**config.mk**
```make
export PLATFORM = ihp-sg13g2
export DESIGN_NAME = tv80_alu16_seq
export DESIGN_NICKNAME = d
export VERILOG_FILES = /design/src/rtl/tv80_alu16_pkg.sv /design/src/rtl/tv80_alu16_seq.sv
export SDC_FILE = /design/constraint.sdc
export NUM_CORES = 1
export LEC_CHECK = 0
export BUFFER_PORTS_ARGS = -buffer_cell sg13g2_buf_4
export CAP_MARGIN = 15
export CORE_MARGIN = 17
export CORE_UTILIZATION = 30
export DETAILED_ROUTE_END_ITERATION = 8
export PLACE_DENSITY = 0.61
export RECOVER_POWER = 100
export SYNTH_ARGS = -nofsm -noshare
export SYNTH_HDL_FRONTEND = slang
export SYNTH_SLANG_ARGS = --single-unit
```
**constraint.sdc**
```tcl
create_clock -name clk -period 1 [get_ports clk]
set_input_delay 0.2 -clock clk [delete_from_list [all_inputs] [get_ports clk]]
set_output_delay 0.2 -clock clk [all_outputs]
set_load 0.01 [all_outputs]
```
**src/rtl/tv80_alu16_pkg.sv**
```systemverilog
// Shared types and constants for the 16-bit arithmetic sequencer around tv80_alu.
// Holds the op and state enums, the flag bit positions and the ALU operation codes.
package tv80_alu16_pkg;

   typedef enum logic [1:0] {
      ADD16 = 2'b00,
      ADC16 = 2'b01,
      SBC16 = 2'b10,
      ADDSP = 2'b11
   } op16_t;

   typedef enum logic [1:0] {
      IDLE = 2'b00,
      LO   = 2'b01,
      HI   = 2'b10
   } state_t;

   localparam int FLAG_C = 0;
   localparam int FLAG_N = 1;
   localparam int FLAG_P = 2;
   localparam int FLAG_X = 3;
   localparam int FLAG_H = 4;
   localparam int FLAG_Y = 5;
   localparam int FLAG_Z = 6;
   localparam int FLAG_S = 7;

   localparam logic [3:0] ALU_ADD = 4'd0;
   localparam logic [3:0] ALU_ADC = 4'd1;
   localparam logic [3:0] ALU_SUB = 4'd2;
   localparam logic [3:0] ALU_SBC = 4'd3;

endpackage

```
**src/rtl/tv80_alu16_seq.sv**
```systemverilog
// 16-bit ADD/ADC/SBC/ADD SP,e as two byte passes through tv80_alu, chaining flags between passes.
// done pulses two cycles after start is taken; start is ignored while busy (no queueing).
module tv80_alu16_seq
   import tv80_alu16_pkg::*;
#(
   parameter int ALU_OP_W = 4,
   parameter int FLAG_W   = 8
) (
   input  logic                clk,
   input  logic                reset_n,
   input  logic                start,
   input  logic [1:0]          op,
   input  logic [15:0]         a,
   input  logic [15:0]         b,
   input  logic [FLAG_W-1:0]   f_in,
   output logic                busy,
   output logic                done,
   output logic [15:0]         result,
   output logic [FLAG_W-1:0]   f_out,
   output logic [ALU_OP_W-1:0] alu_op,
   output logic [7:0]          alu_bus_a,
   output logic [7:0]          alu_bus_b,
   output logic [FLAG_W-1:0]   alu_f_in,
   output logic                alu_arith16,
   output logic                alu_z16,
   input  logic [7:0]          alu_q,
   input  logic [FLAG_W-1:0]   alu_f_out
);

   state_t            state, state_nxt;
   op16_t             op_q;
   logic [15:0]       a_q, b_q;
   logic [FLAG_W-1:0] fi_q, lo_flags, final_flags;

   always_ff @(posedge clk or negedge reset_n) begin
      if (!reset_n) begin
         state    <= IDLE;
         op_q     <= ADD16;
         a_q      <= '0;
         b_q      <= '0;
         fi_q     <= '0;
         lo_flags <= '0;
         result   <= '0;
         f_out    <= '0;
         done     <= 1'b0;
      end else begin
         state <= state_nxt;
         done  <= 1'b0;
         case (state)
            IDLE: if (start) begin
               op_q <= op16_t'(op);
               a_q  <= a;
               b_q  <= b;
               fi_q <= f_in;
            end
            LO: begin
               result[7:0] <= alu_q;
               lo_flags    <= alu_f_out;
            end
            HI: begin
               result[15:8] <= alu_q;
               f_out        <= final_flags;
               done         <= 1'b1;
            end
            default: ;
         endcase
      end
   end

   always_comb begin
      state_nxt   = state;
      alu_op      = ALU_ADD;
      alu_bus_a   = 8'h00;
      alu_bus_b   = 8'h00;
      alu_f_in    = '0;
      alu_arith16 = 1'b0;
      alu_z16     = 1'b0;
      final_flags = alu_f_out;
      case (state)
         IDLE: if (start) state_nxt = LO;
         LO: begin
            state_nxt   = HI;
            alu_bus_a   = a_q[7:0];
            alu_bus_b   = b_q[7:0];
            alu_f_in    = fi_q;
            alu_arith16 = (op_q == ADD16);
            case (op_q)
               ADC16:   alu_op = ALU_ADC;
               SBC16:   alu_op = ALU_SBC;
               default: alu_op = ALU_ADD;
            endcase
         end
         HI: begin
            state_nxt   = IDLE;
            alu_bus_a   = a_q[15:8];
            // The displacement e is signed, so its high byte is the sign extension.
            alu_bus_b   = (op_q == ADDSP) ? {8{b_q[7]}} : b_q[15:8];
            alu_f_in    = lo_flags;
            alu_arith16 = (op_q == ADD16);
            alu_z16     = (op_q == ADC16) || (op_q == SBC16);
            alu_op      = (op_q == SBC16) ? ALU_SBC : ALU_ADC;
            if (op_q == ADDSP) begin
               final_flags         = fi_q;
               final_flags[FLAG_Z] = 1'b0;
               final_flags[FLAG_N] = 1'b0;
               final_flags[FLAG_H] = lo_flags[FLAG_H];
               final_flags[FLAG_C] = lo_flags[FLAG_C];
            end
         end
         default: state_nxt = IDLE;
      endcase
   end

   assign busy = (state != IDLE);

endmodule
```
==> results by group, run 1 <==
Die
  – I/O pin count: 117
  – Core area: 20000 µm²
  – Site Rows: 37
  – Taps Inserted: 0
  – Die height: 178 µm
  – Die Wd: 178 µm
  – Die area: 31500 µm²
  – Initial core utilization: 0.309

Drt
  – DR pass1 iterations: 4
  – Via density: 5.37
  – Via count: 2287
  – Antenna Nets Post-Route: 0
  – Total Wirelength: 13100 µm
  – Drt initial violations: 46
  – Drt wl/cell: 30.8 µm
  – # DRC: 0

Logic synthesis
  – Prevailing post-synth register cell: dfrbpq_1
  – Synth top area share: 0.611
  – Netlist Area Pre-Place: 6180 µm²
  – Synthesis-stage register bit count: 77
  – Yosys top cell by area: dfrbpq_1
  – Syn Inst Count: 251
  – Yosys Warn Count: 1
  – Seq/Total Area, Yosys: 0.611
  – Yosys cell types: 26
  – Area contributors post-synth: dfrbpq_1 61%, mux2_1 22%, buf_16 2.9%
  – Mapped Avg Cell Area: 24.6 µm²

Global route
  – Largest net degree at the start of global routing: 17
  – Antenna violations before repair: 0
  – First-pass GRT wire length: 20000 µm
  – Vias in the first global route: 2760
  – Tot GR Track Use: 0.0580
  – Overflow after GRT: 0

STA
  – Final setup vio count: 28
  – Slew headroom: 0.910
  – Fin Clk Skew: 12.1 ps
  – Setup WS post-layout: -285 ps
  – Highest clock rate: 0.778 GHz
  – Final Hold Viols: 0
  – Worst-margin pin slew: 225 ps
  – Max-fanout violation count: 1
  – Slew Limit Fails: 0
  – Period Utilization, post-route: 1.29
  – RSZ-0062 raised after global routing: true
  – Tmin final: 1290 ps
  – Setup TNS: -6470 ps

Finish
  – Nets: 486
  – Ratio of cells with drive above 1 in the final layout: 0.427
  – Area Growth Syn to Fin: 49.9%
  – Final Util: 0.463
  – Post-route cell area: 9260 µm²
  – Most common cell after layout, fill and taps aside: buf_4
  – Commonest non-fill, non-tap cells in the layout: 106 x buf_4, 75 x mux2_1, 75 x dfrbpq_1
  – Antenna Cells: 0
  – Final non-filler cell total: 426
  – Fill count: 1135

Worst setup path
  – Critical path class: reg -> out
  – Crit Path Max Fanout: 4
  – Type of origin of the critical path: flop
  – Crit. End Element: output port
  – Req. time, crit path: 800 ps
  – Crit path DAT: 1090 ps

CTS
  – Clock Path Buffers: 2
  – CTS Sinks: 77
  – Worst-path clk slew: 30 ps
  – Clock Latency Late Sink: 290 ps
  – Root Buffer: buf_8
  – CTS tree: built
  – CTS Buf Count: 17
  – Htree depth: 4

Power and ir drop
  – Final Power: 11700 µW
  – Net Sw Frac: 0.192
  – Pint: 9460 µW
  – Sequential power share: 0.489
  – Clk pwr share: 0.290
  – Comb pwr share: 0.221
  – Maximum VDD drop: 9290 µV
  – Static Leak: 0.769 µW
  – PD cells: 1260 nW/µm²
  – Switching power: 2250 µW

Placed design
  – Placed Instance Area: 8040 µm²
  – DP Cell Count: 396
  – Final GP Congestion: 0.540
  – Port Buffers: 114
  – Detail Placement HPWL: 10500 µm

Hold path
  – Worst min path class: in -> reg

Run status
  – Outcome: complete, but fails checks
  – Violated checks: fanout limit, setup timing

Run
  – Max-cap check violation count: 0
-- layout make-up --
type,instances,area (µm²),area share
Clock buffer,17,749,0.0809
Clock inverter,3,16.3,0.00176
Sequential cell,77,3780,0.408
Timing Repair Buffer,171,2570,0.277
Tie cell,2,14.5,0.00157
Inverter,22,143,0.0155
Multi-Input combinational cell,134,2000,0.216
-- logic make-up after synthesis --
| group | Yosys count | share of synthesized area |
|---|---|---|
| other cells | 1 | 0.00117 |
| xor+xnor | 1 | 0.00235 |
| buf+inv | 39 | 0.0699 |
| simple gates | 19 | 0.0279 |
| flops | 77 | 0.611 |
| compound gates | 36 | 0.0581 |
| mux | 78 | 0.230 |
-- worst max-delay path: stages (launching register included) --
cell      delay (ps)
dfrbpq_2         180
nand2b_2         170
buf_8            120
o21ai_1           80
a21o_1           150
buf_8             90
-- metrics by stage --
step / worst slack [ps] / hold slack (ps)
4_1_cts: -287 / 66.5
3_5_place_dp: -9.48 / 304
2_1_floorplan: 83.1 / 297
5_1_grt: -364 / 40.6
3_3_place_gp: 16.6 / 297
6_report: -285 / 80.9
-- state kept, by name, summed over array words and instances, names as in the netlist --
name	count
a_q	16
b_q	16
result	16
f_out	8
fi_q	8
lo_flags	8
op_q	2
state	2
done	1
-- Yosys cell counts (all sizes together), types with 2 or more instances --
cell type / instances
inv: 22
and3: 2
nand3: 2
nand2b: 2
a22oi: 16
dfrbpq: 77
buf: 17
nand2: 8
or2: 2
a21oi: 8
o21ai: 11
mux2: 78
-- timing repair --
action | CTS | global route
cloned | 0 | 0
setup buffers | 4 | 8
pin swaps | 9 | 13
setup endpoints to repair | 28 | 43
hold buffers | 0 | 0
resized for setup | 34 | 32
-- path summary, 6_finish.rpt --
kind	from	to	slack [ps]	cells after the start
setup / recovery	state[0]$_DFFE_PN0P_	alu_bus_b[7]	-290	5
hold / removal	alu_f_out[6]	f_out[6]$_DFFE_PN0P_	80	3
setup reg to reg	state[0]$_DFFE_PN0P_	result[9]$_DFFE_PN0P_	50	6
hold reg to reg	f_out[6]$_DFFE_PN0P_	f_out[6]$_DFFE_PN0P_	310	2
max in group asynchronous	reset_n	lo_flags[3]$_DFFE_PN0P_	230	3
min in group asynchronous	reset_n	b_q[14]$_DFFE_PN0P_	240	1
-- power by group through the flow --
| stage | logic (µW) | clock network [µW] | registers (µW) |
|---|---|---|---|
| detailed placement | 2350 | 0 | 5760 |
| finish | 2590 | 3400 | 5730 |
| global placement | 2320 | 0 | 5740 |
| CTS | 2470 | 3460 | 5740 |
| global route | 2780 | 3600 | 5820 |
| floorplan | 1100 | 0 | 5720 |
-- per-layer routing --
layer	track usage	vias to the layer above	wire length, µm
Metal5	0	-	0
Metal4	0	0	4
Metal3	0.100	4	6150
Metal2	0.135	998	6970
Metal1	-	1285	-
Power figures use the tool's default switching activity.
==> run 2: changes to the inputs <==
- ABC_AREA: not set -> 1
- PLACE_DENSITY: 0.61 -> 0.6
==> run 2 against run 1 <==
  * Sequential share of layout area fell by 0.76 points
  * Non-clock buffer count rose by 15
  * Utilization fell by 1.3 points
  * Sequential cell count did not move
  * The flow still finishes with violations (fanout limit, setup timing)
  * Combinational power fell by 17%
  * Total power fell by 5.2%
  * Clock power barely moved
  * Worst setup slack improved by 59 ps
  * Design area rose by 1.9%
  * Cell count rose by 40%
  * Register-to-register slack got worse by 50 ps
==> results by group, run 2 <==
Logic synthesis
  – Syn Inst Count: 418
  – Most frequent cell after synthesis: nand2_1
  – Netlist Area Pre-Place: 6440 µm²
  – Mapped Avg Cell Area: 15.4 µm²
  – Synthesis-stage register bit count: 77
  – Yosys Warn Count: 1
  – Yosys top cell by area: dfrbpq_1
  – Seq/Total Area, Yosys: 0.586
  – Area contributors post-synth: dfrbpq_1 59%, nand2_1 13%, o21ai_1 8.3%
  – Prevailing post-synth register cell: dfrbpq_1
  – Yosys cell types: 17
  – Most frequent cells after synthesis: 116 x nand2_1, 77 x dfrbpq_1, 65 x inv_1
  – Synth top area share: 0.586

Global route
  – Tot GR Track Use: 0.0608
  – Vias in the first global route: 3376
  – Antenna violations before repair: 0
  – Largest net degree at the start of global routing: 17
  – First-pass GRT wire length: 22600 µm
  – Overflow after GRT: 0

Drt
  – DR pass1 iterations: 4
  – Drt initial violations: 122
  – Via density: 5.24
  – Drt wl/cell: 23.8 µm
  – Via count: 3134
  – Antenna Nets Post-Route: 0
  – Total Wirelength: 14300 µm
  – # DRC: 0

STA
  – Slew headroom: 0.911
  – Final setup vio count: 29
  – RSZ-0062 raised after global routing: true
  – Setup TNS: -5480 ps
  – Fin Clk Skew: 3.45 ps
  – Worst-margin pin slew: 223 ps
  – Tmin final: 1230 ps
  – Max-fanout violation count: 1
  – Final Hold Viols: 0
  – Slew Limit Fails: 0
  – Setup WS post-layout: -226 ps
  – Highest clock rate: 0.816 GHz
  – Period Utilization, post-route: 1.23

Worst setup path
  – Crit path DAT: 1030 ps
  – Req. time, crit path: 800 ps
  – Crit. End Element: output port
  – Crit Path Max Fanout: 8
  – Critical path class: reg -> out
  – Type of origin of the critical path: flop

Power and ir drop
  – Static Leak: 0.789 µW
  – PD cells: 1180 nW/µm²
  – Final Power: 11100 µW
  – Maximum VDD drop: 38000 µV

Placed design
  – DP Cell Count: 568
  – Final GP Congestion: 0.519
  – Port Buffers: 114
  – Detail Placement HPWL: 11700 µm

CTS
  – CTS tree: built
  – CTS Sinks: 77
  – Hold buffer count at CTS: 0
  – Clock Latency Late Sink: 290 ps
  – Clock Path Buffers: 2
  – Htree depth: 4
  – Root Buffer: buf_8
  – CTS Buf Count: 17
  – Worst-path clk slew: 30 ps

Finish
  – Fill count: 1286
  – Ratio of cells with drive above 1 in the final layout: 0.281
  – Most common cell after layout, fill and taps aside: nand2_1
  – Largest registers: a_q (16), b_q (16), result (16)
  – Nets: 658
  – Area Growth Syn to Fin: 46.7%
  – Final Util: 0.450
  – Antenna Cells: 0
  – Commonest non-fill, non-tap cells in the layout: 103 x nand2_1, 97 x buf_4, 74 x dfrbpq_1
  – Final non-filler cell total: 598

Die
  – I/O pin count: 117
  – Die area: 32600 µm²
  – Core area: 21000 µm²
  – Initial core utilization: 0.307
  – Site Rows: 38
  – Taps Inserted: 0
  – Die Wd: 180 µm
  – Die height: 180 µm

Run status
  – Violated checks: fanout limit, setup timing
  – Outcome: complete, but fails checks

Hold path
  – Worst min path class: in -> reg

Run
  – Max-cap check violation count: 0
-- run 2: repair_timing --
item,CTS,global route
setup endpoints to repair,30,43
pin swaps,5,5
setup buffers,7,3
gates resized for setup,41,25
cloned,0,0
-- run 2: where the power goes --
part,internal (µW),switching (µW),total [µW]
combinational,1070,1070,2140
clock,2400,994,3390
sequential,5280,283,5570
total,8750,2350,11100
-- run 2: path summary, 6_finish.rpt --
check                                               to  slack [ps]  depth (start not counted)                  start
worst max-delay path                      alu_bus_a[2]        -230                          7   state[1]$_DFFE_PN0P_
worst min-delay path                a_q[4]$_DFFE_PN0P_          80                          3                   a[4]
worst max register to register      a_q[5]$_DFFE_PN0P_           0                          7   state[1]$_DFFE_PN0P_
worst min register to register   result[3]$_DFFE_PN0P_         290                          2  result[3]$_DFFE_PN0P_
max in group asynchronous       result[15]$_DFFE_PN0P_         270                          3                reset_n
min in group asynchronous          fi_q[3]$_DFFE_PN0P_         200                          1                reset_n
-- run 2: final cells by class --
| class | instances | area [µm²] | area share |
|---|---|---|---|
| multi-input combinational | 248 | 2100 | 0.223 |
| inverter | 65 | 377 | 0.0400 |
| sequential | 77 | 3780 | 0.400 |
| tie | 2 | 14.5 | 0.00154 |
| timing repair buffer | 186 | 2400 | 0.255 |
| clock inverter | 3 | 16.3 | 0.00173 |
| clock buffer | 17 | 749 | 0.0794 |
-- run 2: cells by family (layout without fill, tap and decap cells) --
kind of cell           after synthesis  count (layout)  synth area share
AND/OR/NAND/NOR                    162             162             0.189
AO/OA/AOI/OAI                       83              83             0.117
XOR/XNOR                             1               1           0.00225
flip-flops                          77              77             0.586
multiplexers                         2               2           0.00564
buffers and inverters               92             271            0.0989
other                                1               2           0.00113
-- run 2: critical path, stage by stage (launching register included) --
cell,delay [ps]
dfrbpq_2,190
inv_4,30
nor2_2,80
buf_2,110
buf_8,90
nand2_2,40
o21ai_1,60
buf_4,130
-- run 2: metal layers --
metal,GRT usage,vias up,routed length (µm)
Metal4,0,0,213
Metal5,0,-,0
Metal3,0.103,42,6630
Metal2,0.145,1378,7400
Metal1,-,1714,-
-- run 2: stage by stage --
step | hold slack [ps] | instance area (µm²) | setup WS, ps
detailed placement | 282 | 8440 | -22.6
global route | 70.1 | 9440 | -297
CTS | 66.6 | 9490 | -234
finish | 81.7 | 9440 | -226
floorplan | 268 | 6440 | 165
global placement | 279 | 8440 | -13.1
==> run 3: changes to the inputs <==
- CORE_ASPECT_RATIO: not set -> 1.25
- CORE_UTILIZATION: 30 -> 52
- HOLD_SLACK_MARGIN: not set -> 0.15
- PLACE_DENSITY: 0.6 -> 0.91
==> run 3 against run 2 <==
  * Clock skew up 3.7 ps
  * Worst setup slack worse by 190 ps
  * Total power down 1.8%
  * Critical path depth unchanged
  * Count of clock-buffer cells in the layout unchanged
  * Global-route usage up 6.5 points
  * Non-clock buffer count up 64
  * Wire length up 63%
  * Hold slack better by 210 ps
  * Die area down 35%
  * The run still ends with fanout limit, setup timing unresolved
  * Clock power down 37%
==> results by group, run 3 (synthesis gave the netlist of run 2 again) <==
Finish
  – Area Growth Syn to Fin: 64.7%
  – Most common cell after layout, fill and taps aside: buf_4
  – Fill count: 279
  – Largest registers: a_q (16), b_q (16), result (16)
  – Final non-filler cell total: 662
  – Final Util: 0.886
  – Multi-input logic area: 2180 µm²
  – Sequential Area: 3780 µm²
  – Antenna Cells: 0
  – Ratio of cells with drive above 1 in the final layout: 0.344
  – Nets: 722
  – Commonest non-fill, non-tap cells in the layout: 117 x buf_4, 94 x nand2_1, 73 x dfrbpq_1
  – Post-route cell area: 10600 µm²

Die
  – Die area: 21100 µm²
  – Core area: 12000 µm²
  – Site Rows: 32
  – Initial core utilization: 0.538
  – Die height: 158 µm
  – I/O pin count: 117
  – Die Wd: 134 µm
  – Taps Inserted: 0

Drt
  – Antenna Nets Post-Route: 0
  – Total Wirelength: 23300 µm
  – # DRC: 0
  – Drt wl/cell: 35.1 µm
  – Drt initial violations: 471
  – Via density: 6.59
  – DR pass1 iterations: 4
  – Via count: 4364

Worst setup path
  – Type of origin of the critical path: flop
  – Req. time, crit path: 800 ps
  – Critical Path Source: state[1]$_DFFE_PN0P_
  – Crit path DAT: 1210 ps
  – Critical path class: reg -> out
  – Crit. End Element: output port
  – RR Startpoint: state[1]$_DFFE_PN0P_
  – Crit Path Max Fanout: 8
  – Worst r2r path cells: 8
  – Reg2Reg Capture Point: fi_q[2]$_DFFE_PN0P_
  – Reg2reg setup slack: -60 ps

STA
  – Fin Clk Skew: 7.14 ps
  – Highest clock rate: 0.708 GHz
  – Max-fanout violation count: 1
  – Setup WS post-layout: -412 ps
  – Setup TNS: -11170 ps
  – Tmin final: 1410 ps
  – Final Hold Viols: 0
  – Period Utilization, post-route: 1.41
  – Final setup vio count: 78
  – Slew headroom: 0.890
  – Worst-margin pin slew: 276 ps
  – Slew Limit Fails: 0
  – RSZ-0062 raised after global routing: true

Placed design
  – Detail Placement HPWL: 11600 µm
  – Port Buffers: 114
  – Placed Instance Area: 8400 µm²
  – DP Cell Count: 559
  – Final GP Congestion: 0.524

CTS
  – Worst-path clk slew: 40 ps
  – Root Buffer: buf_4
  – CTS tree: built
  – CTS Buf Count: 17
  – Clock Latency Late Sink: 340 ps
  – Htree depth: 4
  – CTS Sinks: 77
  – Clock Path Buffers: 2

Power and ir drop
  – Final Power: 10900 µW
  – PD cells: 1030 nW/µm²
  – Maximum VDD drop: 10500 µV
  – Static Leak: 0.230 µW

Global route
  – Antenna violations before repair: 0
  – Vias in the first global route: 3879
  – Largest net degree at the start of global routing: 17
  – Tot GR Track Use: 0.125
  – Overflow after GRT: 0
  – First-pass GRT wire length: 29200 µm

Hold path
  – Hold Path Sink: b_q[10]$_DFFE_PN0P_
  – WHS Path Cells: 2
  – Hold Path Origin: b_q[10]$_DFFE_PN0P_
  – Worst min path class: reg -> reg

Run status
  – Violated checks: fanout limit, setup timing
  – Outcome: complete, but fails checks

Run
  – Max-cap check violation count: 0
[run 3: per-layer routing]
metal | vias to the layer above | GRT usage | wire length [µm]
Metal1 | 1839 | - | -
Metal3 | 433 | 0.153 | 8010
Metal5 | - | 0 | 62
Metal4 | 10 | 0.0247 | 3560
Metal2 | 2082 | 0.347 | 11600
[run 3: layout make-up]
type	count	area share
multi-input combinational	248	0.205
tie	2	0.00137
clock inverter	3	0.00154
timing repair buffer	250	0.362
clock buffer	17	0.0370
sequential	77	0.357
inverter	65	0.0365
[run 3: stage by stage]
stage | setup slack, ps | hold WS [ps]
6_report | -412 | 293
5_1_grt | -474 | 307
3_5_place_dp | -21.8 | 281
2_1_floorplan | 165 | 268
3_3_place_gp | 34.3 | 279
4_1_cts | -284 | 189
[run 3: timing repair]
action                                  CTS  global route
hold endpoints to repair                 73             1
gates resized for setup                  49            71
endpoints found under the setup margin   29            78
pin swaps                                 9            11
hold buffers                             59             1
setup buffers                             8            18
[run 3: worst max-delay path, stage by stage (launching register included)]
cell and delay [ps]:
dfrbpq_2 210, inv_4 40, nor2_2 100, buf_8 120, buf_8 80, inv_8 30, o21ai_1 140, buf_4 150
[run 3: worst max path at each step]
stage	end	slack (ps)	depth (start not counted)
after global routing	alu_f_in[0]	-470	7
after global placement	alu_op[1]	30	6
after floorplan	alu_arith16	170	6
after detailed placement	alu_f_in[2]	-20	5
final	alu_f_in[0]	-410	7
after CTS	alu_bus_b[6]	-280	8
[run 3: power breakdown]
group          internal, µW  switching [µW]
logic                  1550            1520
clock network          1220             930
registers              5280             412
total                  8040            2860
